## src/rtl/hazard_controller.sv

```systemverilog
// Pipeline hazard controller: execute/decode operand forwarding, load-use and
// branch-compare stall detection, and multiply/divide occupancy tracking.
module hazard_controller #(
  parameter int unsigned MUL_CYCLES = 4,
  parameter int unsigned DIV_CYCLES = 32
) (
  input  logic       clk,
  input  logic       rst,
  input  logic [4:0] rs_d,
  input  logic [4:0] rt_d,
  input  logic [4:0] rs_e,
  input  logic [4:0] rt_e,
  input  logic [4:0] write_reg_e,
  input  logic [4:0] write_reg_m,
  input  logic [4:0] write_reg_w,
  input  logic       reg_write_e,
  input  logic       reg_write_m,
  input  logic       reg_write_w,
  input  logic       mem_to_reg_e,
  input  logic       mem_to_reg_m,
  input  logic       branch_d,
  input  logic       md_start_e,
  input  logic       md_is_div_e,
  input  logic       md_use_d,
  output logic       stall_f,
  output logic       stall_d,
  output logic       flush_e,
  output logic [1:0] forward_a_e,
  output logic [1:0] forward_b_e,
  output logic       forward_a_d,
  output logic       forward_b_d,
  output logic       md_busy,
  output logic       md_done
);

  localparam int unsigned REG_W = 5;
  localparam int unsigned CNT_W = 6;
  localparam int unsigned FWD_W = 2;

  localparam logic [FWD_W-1:0] FWD_RF = 2'b00;
  localparam logic [FWD_W-1:0] FWD_M  = 2'b10;
  localparam logic [FWD_W-1:0] FWD_W_ = 2'b01;

  localparam logic [CNT_W-1:0] MUL_LOAD = CNT_W'(MUL_CYCLES);
  localparam logic [CNT_W-1:0] DIV_LOAD = CNT_W'(DIV_CYCLES);

  typedef enum logic {
    IDLE = 1'b0,
    BUSY = 1'b1
  } md_state_t;

  md_state_t        state;
  logic [CNT_W-1:0] cnt;
  logic [CNT_W-1:0] load_val;

  logic lw_stall;
  logic br_stall;
  logic md_stall;
  logic any_stall;

  // A producer matches a consumer only if it writes a nonzero register.
  function automatic logic hit(input logic we, input logic [REG_W-1:0] dst,
                               input logic [REG_W-1:0] src);
    return we && (dst != '0) && (dst == src);
  endfunction

  // Execute-stage operand select; M result is newer than W so it wins.
  always_comb begin
    forward_a_e = FWD_RF;
    forward_b_e = FWD_RF;
    if (!rst) begin
      if (hit(reg_write_m, write_reg_m, rs_e))      forward_a_e = FWD_M;
      else if (hit(reg_write_w, write_reg_w, rs_e)) forward_a_e = FWD_W_;
      if (hit(reg_write_m, write_reg_m, rt_e))      forward_b_e = FWD_M;
      else if (hit(reg_write_w, write_reg_w, rt_e)) forward_b_e = FWD_W_;
    end
  end

  // Decode branch-compare operands can only be bypassed from M.
  always_comb begin
    forward_a_d = 1'b0;
    forward_b_d = 1'b0;
    if (!rst) begin
      forward_a_d = hit(reg_write_m, write_reg_m, rs_d);
      forward_b_d = hit(reg_write_m, write_reg_m, rt_d);
    end
  end

  // Stall sources are OR-ed, so coincident hazards yield one stall.
  always_comb begin
    lw_stall  = hit(mem_to_reg_e, write_reg_e, rs_d) ||
                hit(mem_to_reg_e, write_reg_e, rt_d);
    br_stall  = branch_d &&
                (hit(reg_write_e,  write_reg_e, rs_d) ||
                 hit(reg_write_e,  write_reg_e, rt_d) ||
                 hit(mem_to_reg_m, write_reg_m, rs_d) ||
                 hit(mem_to_reg_m, write_reg_m, rt_d));
    md_stall  = md_use_d && (md_busy || md_start_e);
    any_stall = !rst && (lw_stall || br_stall || md_stall);
    stall_f   = any_stall;
    stall_d   = any_stall;
    flush_e   = any_stall;
  end

  // Latency to load depends on the operation being started.
  always_comb begin
    load_val = md_is_div_e ? DIV_LOAD : MUL_LOAD;
  end

  // Multiply/divide occupancy FSM; runs regardless of pipeline stalls.
  always_ff @(posedge clk) begin
    if (rst) begin
      state   <= IDLE;
      cnt     <= '0;
      md_busy <= 1'b0;
      md_done <= 1'b0;
    end else begin
      case (state)
        IDLE: begin
          md_done <= 1'b0;
          if (md_start_e) begin
            state   <= BUSY;
            cnt     <= load_val;
            md_busy <= 1'b1;
            md_done <= (load_val == CNT_W'(1));
          end
        end
        BUSY: begin
          // A new start while busy is dropped; the count is not reloaded.
          if (cnt == CNT_W'(1)) begin
            state   <= IDLE;
            cnt     <= '0;
            md_busy <= 1'b0;
            md_done <= 1'b0;
          end else begin
            cnt     <= cnt - CNT_W'(1);
            md_busy <= 1'b1;
            md_done <= (cnt == CNT_W'(2));
          end
        end
        default: begin
          state   <= IDLE;
          cnt     <= '0;
          md_busy <= 1'b0;
          md_done <= 1'b0;
        end
      endcase
    end
  end

endmodule

```

## config.mk

```make
export PLATFORM = asap7
export DESIGN_NAME = hazard_controller
export DESIGN_NICKNAME = d
export VERILOG_FILES = /design/src/rtl/hazard_controller.sv
export SDC_FILE = /design/constraint.sdc
export NUM_CORES = 1
export LEC_CHECK = 0
export BUFFER_PORTS_ARGS = -buffer_cell BUFx2_ASAP7_75t_R
export CORE_UTILIZATION = 52
export CORNER = BC
export DETAILED_ROUTE_END_ITERATION = 10
export PLACE_DENSITY = 0.91
export SLEW_MARGIN = 20
export SYNTH_ARGS = -nofsm -noshare
export SYNTH_HDL_FRONTEND = slang
export SYNTH_SLANG_ARGS = --single-unit
```

## constraint.sdc

```tcl
# times in ps, capacitances in fF
create_clock -name clk -period 435 [get_ports clk]
set_input_delay 87 -clock clk [delete_from_list [all_inputs] [get_ports clk]]
set_output_delay 87 -clock clk [all_outputs]
set_load 1 [all_outputs]
```

==> summary.md, run 1 <==
| Metric | Value |
|---|---|
| Design area | `21.04 um2` |
| Sequential area share after synthesis | `16.59%` |
| Placed insts | `210` |
| Ports | `57` |
| CTS clk-pin slew, worst paths | `13 ps` |
| Yosys cell types | `26` |
| H-tree levels | `1` |
| CP Launch Type | `input pin` |
| RD Place Congestion | `0.5306` |
| Reg2reg end | `cnt[5]` |
| GRT Util Overall | `7.975%` |
| Width of the die | `7.515 um` |
| FF+latch count, synth | `9` |
| Headroom to the max-slew limit | `81.85%` |
| CP Capture Type | `output port` |
| Largest delay contributor family on the critical path | `simple AND/OR/NAND/NOR gates` |
| Antenna Nets Post-Route | `0` |
| Syn nets | `164` |
| Static leakage | `14.61 nW` |
| Final Skew | `1.254 ps` |
| Worst R2R Path Depth | `4` |
| FP Rows | `20` |
| CP startpoint | `rst` |
| CTS buffer count | `3` |
| Hold buffers post-CTS | `0` |
| Post-synthesis area per instance | `0.1341 um2` |
| Unrepaired setup endpoints after global routing | `false` |
| Setup WS pre-CTS | `122.7 ps` |
| Max cap viols | `0` |
| Worst setup path end | `forward_a_e[0]` |
| Outcome | `finished, final reports clean` |
| Largest cells by area after synthesis | `XNOR2x2 30%, DFFHQNx1 17%, XOR2x2 11%` |
| Commonest non-fill, non-tap cell in the layout | `BUFx2` |
| Clock period minus worst slack | `312.7 ps` |
| Core area | `29.45 um2` |
| Initial DRC count | `42` |
| Max Root-Sink Buffers | `2` |
| Synth Instances | `118` |
| Final setup margin | `122.3 ps` |
| Vias in the first global route | `1417` |
| First-pass GRT wire length | `596 um` |
| Setup violators final | `0` |
| Clock Latency Late Sink | `29 ps` |
| P&R area growth vs syn | `33.00%` |
| Wirelength per Cell | `1.664 um` |
| R2R Path Start | `state` |
| CP peak stage delay | `31 ps` |
| Pwr per Cell Area | `5747 nW/um2` |
| Final HPWL from detailed placement | `327.1 um` |
| Setup Fix Bufs, Post-CTS | `0` |
| Die Area | `56.48 um2` |
| Levels on crit path | `6` |
| Fin nets | `221` |
| VDD IR-drop max | `0.003878 V` |
| GR Overflow Total | `0` |
| Top-area cell type share of the netlist area | `30.41%` |
| Layout cell share with drive strength beyond 1 | `69.54%` |
| Crit path DAT | `226 ps` |
| Most frequent cells in the layout | `60 x BUFx2, 30 x XNOR2x2, 11 x XOR2x2, 11 x OA21x2, 9 x DFFHQNx1` |
| Crit path cell chain | `BUFx2 > INVx1 > AND3x1 > AND4x1 > AND4x2 > BUFx2` |
| Top FF cell, synth | `DFFHQNx1` |
| Inserted Diodes | `0` |
| Mapped Area | `15.82 um2` |
| DRC | `0` |
| Vias | `1330` |
| Post_cts resized | `0` |
| CP max FO | `12` |
| Count of final hold-check violations | `0` |
| Clock root buffer | `BUFx2` |
| Worst Tran Pin Value | `58.09 ps` |
| Max-slew violation count | `0` |
| CTS Sinks | `9` |
| Drt pass-1 iters | `2` |
| Cell Area, Placed | `20.75 um2` |
| Most frequent cell on the critical path | `BUFx2` |
| Fmax | `3.198 GHz` |
| Final worst-path cycle share | `71.89%` |
| Largest net degree at the start of global routing | `13` |
| Die Y-Extent | `7.515 um` |
| Yosys synthesis warning count | `1` |
| DR vias/cell | `6.215` |
| TritonCTS clock tree | `built` |
| Critical path buffer and inverter count | `3` |
| Final WL | `356 um` |
| Starting density of the core | `53.71%` |
| Data required time at the worst endpoint | `348 ps` |
| Count of input and output buffers | `56` |
| Post-route insts no fill | `214` |
| Setup TNS | `0 ps` |
| FFs w/ async S/R, synth | `0%` |
| R2R Setup Slk | `272 ps` |
| Leading area contributor after synthesis | `XNOR2x2` |
| Hold WC Path Type | `flip-flop to flip-flop` |
| Kind of critical path | `input pin to output port` |
| CP max stage cell | `INVx1` |
[cell usage after synthesis (2+ instances only)]
cell type / number
XNOR2x2: 30
OA21x2: 11
XOR2x2: 11
DFFHQNx1: 9
INVx1: 8
AND5x1: 7
NOR2x1: 6
OR3x1: 5
AND3x1: 4
AND4x2: 4
AND4x1: 3
OR5x1: 3
BUFx2: 2
BUFx3: 2
NAND2x1: 2
[area by class of cell]
class | instances | area (um2)
sequential | 9 | 2.624
fill | 162 | 8.413
tap | 40 | 1.166
timing repair buffer | 56 | 4.082
clock buffer | 4 | 0.2916
inverter | 8 | 0.3499
multi-input combinational | 97 | 12.52
[cell families (layout without fill, tap and decap cells)]
family,after synthesis,count (layout),synth area share (%)
flip-flops,9,9,16.59
AO/OA/AOI/OAI,17,17,12.35
AND/OR/NAND/NOR,39,39,25.25
XOR/XNOR,41,41,41.57
buffers and inverters,12,68,4.240
[per-stage QoR]
step           util [%]  hold slack [ps]  total power, mW
2_1_floorplan         -            50.18          0.08091
3_3_place_gp      70.45            52.12          0.09754
3_5_place_dp      70.45            53.03          0.09873
4_1_cts           71.44            52.08           0.1210
5_1_grt           71.44            54.53           0.1241
6_report          71.44            52.58           0.1209
[worst reg2reg max path, stage by stage, from the launching register on]
cell	delay, ps
DFFHQNx1	53
INVx1	24
AND5x1	43
AO32x1	21
OA21x2	15
[where the power goes]
group / internal (mW) / switching [mW] / total (mW) / leakage [nW]
clock network: 0.0121 / 0.0108 / 0.0230 / 0.174
registers: 0.0352 / 0.00338 / 0.0386 / 1.46
logic: 0.0379 / 0.0215 / 0.0594 / 13.0
[metal layers]
layer | wire [um] | GRT usage [%] | share of wire (%)
M7 | 0 | 0 | 0
M6 | 0 | 0 | 0
M5 | 31 | 4.699 | 8.7
M4 | 44 | 4.098 | 12
M3 | 172 | 16.17 | 48
M2 | 107 | 14.13 | 30
[flip-flops by register name (all words and copies together) (netlist names)]
| name | flops |
|---|---|
| cnt | 6 |
| md_busy | 1 |
| md_done | 1 |
| state | 1 |
[how the worst min path moves through the flow]
stage | from | to | slack (ps) | cells after the start
after floorplan | cnt[0] | md_done | 50 | 1
after global placement | cnt[0] | md_done | 52 | 1
after detailed placement | cnt[0] | md_done | 53 | 1
after CTS | cnt[0] | md_done | 52 | 1
after global routing | cnt[0] | md_done | 55 | 1
final | cnt[0] | md_done | 53 | 1
Note: power is estimated with default switching activity, not from simulation.
==> run 2: changes to the inputs <==
ABC_AREA = 1   (was unset)
CORE_UTILIZATION = 50   (was 52)
PLACE_DENSITY = 0.86   (was 0.91)
clock period = 325 ps   (was 435 ps; I/O delays follow)
==> run 2 against run 1 <==
Die area rose by 15%. Sequential power rose by 36%. Total power grew 47%. Setup slack lost 45 ps. Non-clock buffer count did not move. Critical endpoint is now forward_b_e[1].
==> summary.md, run 2 <==
| Metric | Value |
|---|---|
| Outcome | `finished, final reports clean` |
| CP Capture Type | `output port` |
| Post-synthesis area per instance | `0.1273 um2` |
| Post_cts resized | `0` |
| Cell Area, Placed | `23.02 um2` |
| Commonest non-fill, non-tap cell in the layout | `BUFx2` |
| Antenna Nets Post-Route | `0` |
| CP Launch Type | `input pin` |
| FF+latch count, synth | `9` |
| Final HPWL from detailed placement | `307.4 um` |
| Max Root-Sink Buffers | `2` |
| Wirelength per Cell | `1.384 um` |
| P&R area growth vs syn | `26.31%` |
| Max reg flops | `6` |
| GRT Util Overall | `6.695%` |
| Leading area contributor after synthesis | `XOR2x2` |
| Core area | `35.93 um2` |
| Yosys synthesis warning count | `1` |
| Final Skew | `1.392 ps` |
| Inserted Diodes | `0` |
| Ports | `57` |
| Setup Fix Bufs, Post-CTS | `0` |
| Mapped Area | `18.46 um2` |
| CP peak stage delay | `23 ps` |
| Syn nets | `191` |
| Reg with most FFs | `cnt` |
| Design area | `23.31 um2` |
| Kind of critical path | `input pin to output port` |
| DR vias/cell | `5.554` |
| Static leakage | `16.17 nW` |
| Layout cell share with drive strength beyond 1 | `60.10%` |
| FP Rows | `22` |
| FFs w/ async S/R, synth | `0%` |
| Most frequent cells in the layout | `60 x BUFx2, 17 x XOR2x2, 16 x XNOR2x2` |
| Largest net degree at the start of global routing | `14` |
| Headroom to the max-slew limit | `80.21%` |
| Count of input and output buffers | `56` |
| Max cap viols | `0` |
| Post-synth top cells | `17 x XOR2x2, 16 x XNOR2x2, 13 x AND3x1, 13 x NOR2x1, 12 x INVx1` |
| Drt pass-1 iters | `1` |
| Most frequent cell after synthesis | `XOR2x2` |
| Hold buffers post-CTS | `0` |
| CP startpoint | `write_reg_m[4]` |
| Die Y-Extent | `8.075 um` |
| Area of the multi-input gates | `14.42 um2` |
| R2R Path Start | `cnt[0]` |
| Initial DRC count | `0` |
| Psw | `0.05848 mW` |
| Vias in the first global route | `1412` |
| Max-slew violation count | `0` |
| Crit path cell chain | `BUFx2 > NOR3x2 > NAND2x1 > AND2x4 > AND3x2 > AND2x4 > BUFx2` |
| Data required time at the worst endpoint | `260 ps` |
| CTS buffer count | `3` |
| Worst Tran Pin Value | `63.32 ps` |
| Sequential Power Share | `29.4%` |
| Clock period minus worst slack | `247.7 ps` |
| Logic pwr share | `53.2%` |
| Largest cells by area after synthesis | `XOR2x2 15%, DFFHQNx1 14%, XNOR2x2 14%` |
| CP max stage cell | `AND3x2` |
| Setup TNS | `0 ps` |
| Count of final hold-check violations | `0` |
| CP max FO | `5` |
| DRC | `0` |
| Yosys cell types | `24` |
| First-pass GRT wire length | `564 um` |
| Placed insts | `238` |
| Fin nets | `245` |
| Unrepaired setup endpoints after global routing | `false` |
| Sequential cell area | `2.624 um2` |
| CTS Sinks | `9` |
| Sequential area share after synthesis | `14.22%` |
| Clock root buffer | `BUFx2` |
| GR Overflow Total | `0` |
| Final worst-path cycle share | `76.20%` |
| Clock Latency Late Sink | `29 ps` |
| Setup WS pre-CTS | `76.78 ps` |
| Die Area | `65.21 um2` |
| Starting density of the core | `51.38%` |
| Clock power frac | `17.3%` |
| Setup violators final | `0` |
| Hold_ws | `45.36 ps` |
| Post-layout util | `64.89%` |
| Width of the die | `8.075 um` |
| Final setup margin | `77.34 ps` |
| Hold WC Path Type | `input pin to flip-flop` |
| Crit path DAT | `183 ps` |
| Post-route insts no fill | `242` |
| Cell Int Power | `0.1198 mW` |
| Switching Fraction | `32.80%` |
| Final WL | `335 um` |
| Synth Instances | `145` |
| TritonCTS clock tree | `built` |
| H-tree levels | `1` |
| HP Start | `rst` |
| Total power | `0.1783 mW` |
| Top-area cell type share of the netlist area | `14.77%` |
| Vias | `1344` |
| Pwr per Cell Area | `7647 nW/um2` |
| RD Place Congestion | `0.5152` |
| VDD IR-drop max | `0.001929 V` |
| Layout fillers | `198` |
| Top FF cell, synth | `DFFHQNx1` |
| CTS clk-pin slew, worst paths | `13 ps` |
| Fmax | `4.038 GHz` |
## run 2: area by class of cell
cell class | instances | area share, %
Multi-Input combinational cell | 116 | 61.85
Timing Repair Buffer | 56 | 17.51
Sequential cell | 9 | 11.26
Tap cell | 44 | 5.503
Inverter | 13 | 2.627
Clock buffer | 4 | 1.251
## run 2: path summary, 6_finish.rpt
path	depth (start not counted)	slack (ps)	endpoint
setup / recovery	7	77	forward_b_e[1]
hold / removal	2	45	cnt[5]
setup reg to reg	5	182	cnt[5]
hold reg to reg	2	47	cnt[2]
## run 2: power by group through the flow
stage	sequential [mW]	clock (mW)	combinational (mW)
2_1_floorplan	0.0532	0	0.0742
3_3_place_gp	0.0537	0	0.0949
3_5_place_dp	0.0536	0	0.0952
4_1_cts	0.0525	0.0314	0.0954
5_1_grt	0.0528	0.0329	0.0987
6_report	0.0525	0.0309	0.0949
## run 2: cell families (layout without fill, tap and decap cells)
logic type | Yosys count | in the layout | synth area share, %
DFF | 9 | 9 | 14.22
and+or+nand+nor | 54 | 54 | 29.30
buffers and inverters | 20 | 73 | 7.662
AOI/OAI and AO/OA | 21 | 21 | 12.56
xor gates and xnor gates | 41 | 41 | 36.26
## run 2: critical path, delay by kind of cell
family                 cells  cell delay [ps]
buffers and inverters      2               33
and+or+nand+nor            5               82
## run 2: routing by layer
| metal | up-vias | track usage (%) | routed length [um] |
|---|---|---|---|
| M1 | 565 | - | - |
| M5 | 0 | 3.966 | 31 |
| M2 | 660 | 12.33 | 116 |
| M4 | 38 | 3.650 | 33 |
| M3 | 81 | 13.06 | 153 |
| M7 | - | 0 | 0 |
| M6 | 0 | 0 | 0 |
==> run 3: changes to the inputs <==
ABC_AREA = 0   (was 1)
CORE_UTILIZATION = 48   (was 50)
PLACE_DENSITY = 0.85   (was 0.86)
clock period = 250 ps   (was 325 ps; I/O delays follow)
==> run 3 against run 2 <==
Critical path type unchanged. Sequential power grew 28%. Global-route usage grew 0.99 points. Final cell count decreased by 11%. Non-clock buffer count increased by 1. Total power rose by 18%. Largest power group unchanged. Sequential share of layout area grew 1.2 points. Largest cell class unchanged. Highest routed layer unchanged.
==> summary.md, run 3 (synthesis gave the netlist of run 1 again) <==
| Metric | Value |
|---|---|
| Max reg flops | `6` |
| Count of input and output buffers | `56` |
| Wirelength per Cell | `1.647 um` |
| Largest net degree at the start of global routing | `9` |
| Max-slew violation count | `0` |
| Unrepaired setup endpoints after global routing | `false` |
| Vias | `1325` |
| Total power | `0.2102 mW` |
| Reg2reg end | `cnt[5]` |
| Ports | `57` |
| R2R Path Start | `state` |
| Detail Route M4 WL | `40 um` |
| WHS Path Cells | `2` |
| CTS buffer count | `3` |
| Width of the die | `7.740 um` |
| Crit path DAT | `183 ps` |
| Worst R2R Path Depth | `4` |
| CP max stage cell | `OR5x1` |
| Largest delay contributor family on the critical path | `simple AND/OR/NAND/NOR gates` |
| Critical path buffer and inverter count | `2` |
| Reg with most FFs | `cnt` |
| Most frequent cells in the layout | `60 x BUFx2, 30 x XNOR2x2, 11 x XOR2x2, 11 x OA21x2, 9 x DFFHQNx1` |
| Final WL | `354 um` |
| Count of final hold-check violations | `0` |
| CP startpoint | `write_reg_m[4]` |
| CTS clk-pin slew, worst paths | `12 ps` |
| Worst hold endpoint | `cnt[4]` |
| Clock Latency Late Sink | `28 ps` |
| FP Rows | `20` |
| VDD IR-drop max | `0.008496 V` |
| Layout cell share with drive strength beyond 1 | `69.71%` |
| TritonCTS clock tree | `built` |
| Setup TNS | `0 ps` |
| Die Area | `59.91 um2` |
| Max cap viols | `0` |
| DRC | `0` |
| Setup Fix Bufs, Post-CTS | `0` |
| Hold WC Path Type | `input pin to flip-flop` |
| Antenna Nets Post-Route | `0` |
| Headroom to the max-slew limit | `86.29%` |
| Top Metal Used | `M5` |
| Final Skew | `1.292 ps` |
| Kind of critical path | `input pin to output port` |
| CTS Sinks | `9` |
| Core area | `30.62 um2` |
| RD Place Congestion | `0.5188` |
| Starting density of the core | `51.67%` |
| Post-layout util | `69.00%` |
| Worst Tran Pin Value | `43.87 ps` |
| Crit path cell chain | `BUFx2 > OR5x1 > AND4x2 > OA21x2 > OR3x2 > BUFx2` |
| Hold buffers post-CTS | `0` |
| Vias in the first global route | `1456` |
| Outcome | `finished, final reports clean` |
| R2R Setup Slk | `88 ps` |
| Drt pass-1 iters | `2` |
| Most frequent cell on the critical path | `BUFx2` |
| Final worst-path cycle share | `93.01%` |
| HP Start | `rst` |
| Setup violators final | `0` |
| Initial DRC count | `15` |
| CP Launch Type | `input pin` |
| Static leakage | `14.67 nW` |
| GR Overflow Total | `0` |
| Clock root buffer | `BUFx2` |
| Commonest non-fill, non-tap cell in the layout | `BUFx2` |
| H-tree levels | `1` |
| CP peak stage delay | `43 ps` |
| DR vias/cell | `6.163` |
| Die Y-Extent | `7.740 um` |
| Final HPWL from detailed placement | `321.1 um` |
| Pwr per Cell Area | `9951 nW/um2` |
| Post_cts resized | `0` |
| Inserted Diodes | `0` |
| Clock period minus worst slack | `232.5 ps` |
| Max Root-Sink Buffers | `2` |
| Fmax | `4.300 GHz` |
| GRT Util Overall | `7.686%` |
| WL M2 | `114 um` |
| First-pass GRT wire length | `594 um` |
| CP Capture Type | `output port` |
| P&R area growth vs syn | `33.55%` |
| Data required time at the worst endpoint | `200 ps` |
| Detailed-routed wire length on M3 | `164 um` |
| Fin nets | `222` |
| CP max FO | `5` |
-- run 3: changes by cell type in the layout (fill, tap and decap cells not counted), sizes merged, moves of 6 or more --
cell	previous run	this run
OR3	0	6
NOR2	13	6
AND5	1	7
AND3	17	4
XOR2	17	11
XNOR2	24	30
AND2	7	1
-- run 3: final cells by class --
cell class                      instances  area [um2]
Clock buffer                            4      0.2916
Timing Repair Buffer                   57       4.170
Multi-Input combinational cell         97       12.52
Sequential cell                         9       2.624
Fill cell                             151       9.492
Inverter                                8      0.3499
Tap cell                               40       1.166
-- run 3: how the worst max path moves through the flow --
| stage | slack (ps) | cells after the start | end |
|---|---|---|---|
| global placement | 19 | 6 | flush_e |
| detailed placement | 18 | 6 | flush_e |
| global route | 14 | 6 | flush_e |
| finish | 17 | 6 | flush_e |
| CTS | 18 | 6 | flush_e |
| floorplan | 37 | 6 | stall_d |
-- run 3: power by group --
part | total, mW | switching (mW) | internal, mW
clock | 0.0398 | 0.0186 | 0.0211
sequential | 0.0671 | 0.00587 | 0.0612
combinational | 0.103 | 0.0371 | 0.0662
total | 0.210 | 0.0616 | 0.149
-- run 3: metrics by stage --
step	hold WS (ps)	cells	cell area (um2)	setup WS (ps)
2_1_floorplan	50.18	118	15.82	36.93
3_3_place_gp	51.98	211	20.83	19.47
3_5_place_dp	52.61	211	20.83	18.01
4_1_cts	33.76	215	21.13	17.88
5_1_grt	33.14	215	21.13	14.12
6_report	33.59	215	21.13	17.47
-- run 3: worst register-to-register path, stage delays in order, from the launching register on --
cell and delay [ps]:
DFFHQNx1 53, INVx1 24, AND5x1 42, AO32x1 21, OA21x2 16
-- run 3: layer usage --
metal	vias up	track usage (%)
M3	98	15.55
M5	0	5.007
M6	0	0
M7	-	0
M2	662	13.38
M4	29	3.854
M1	536	-
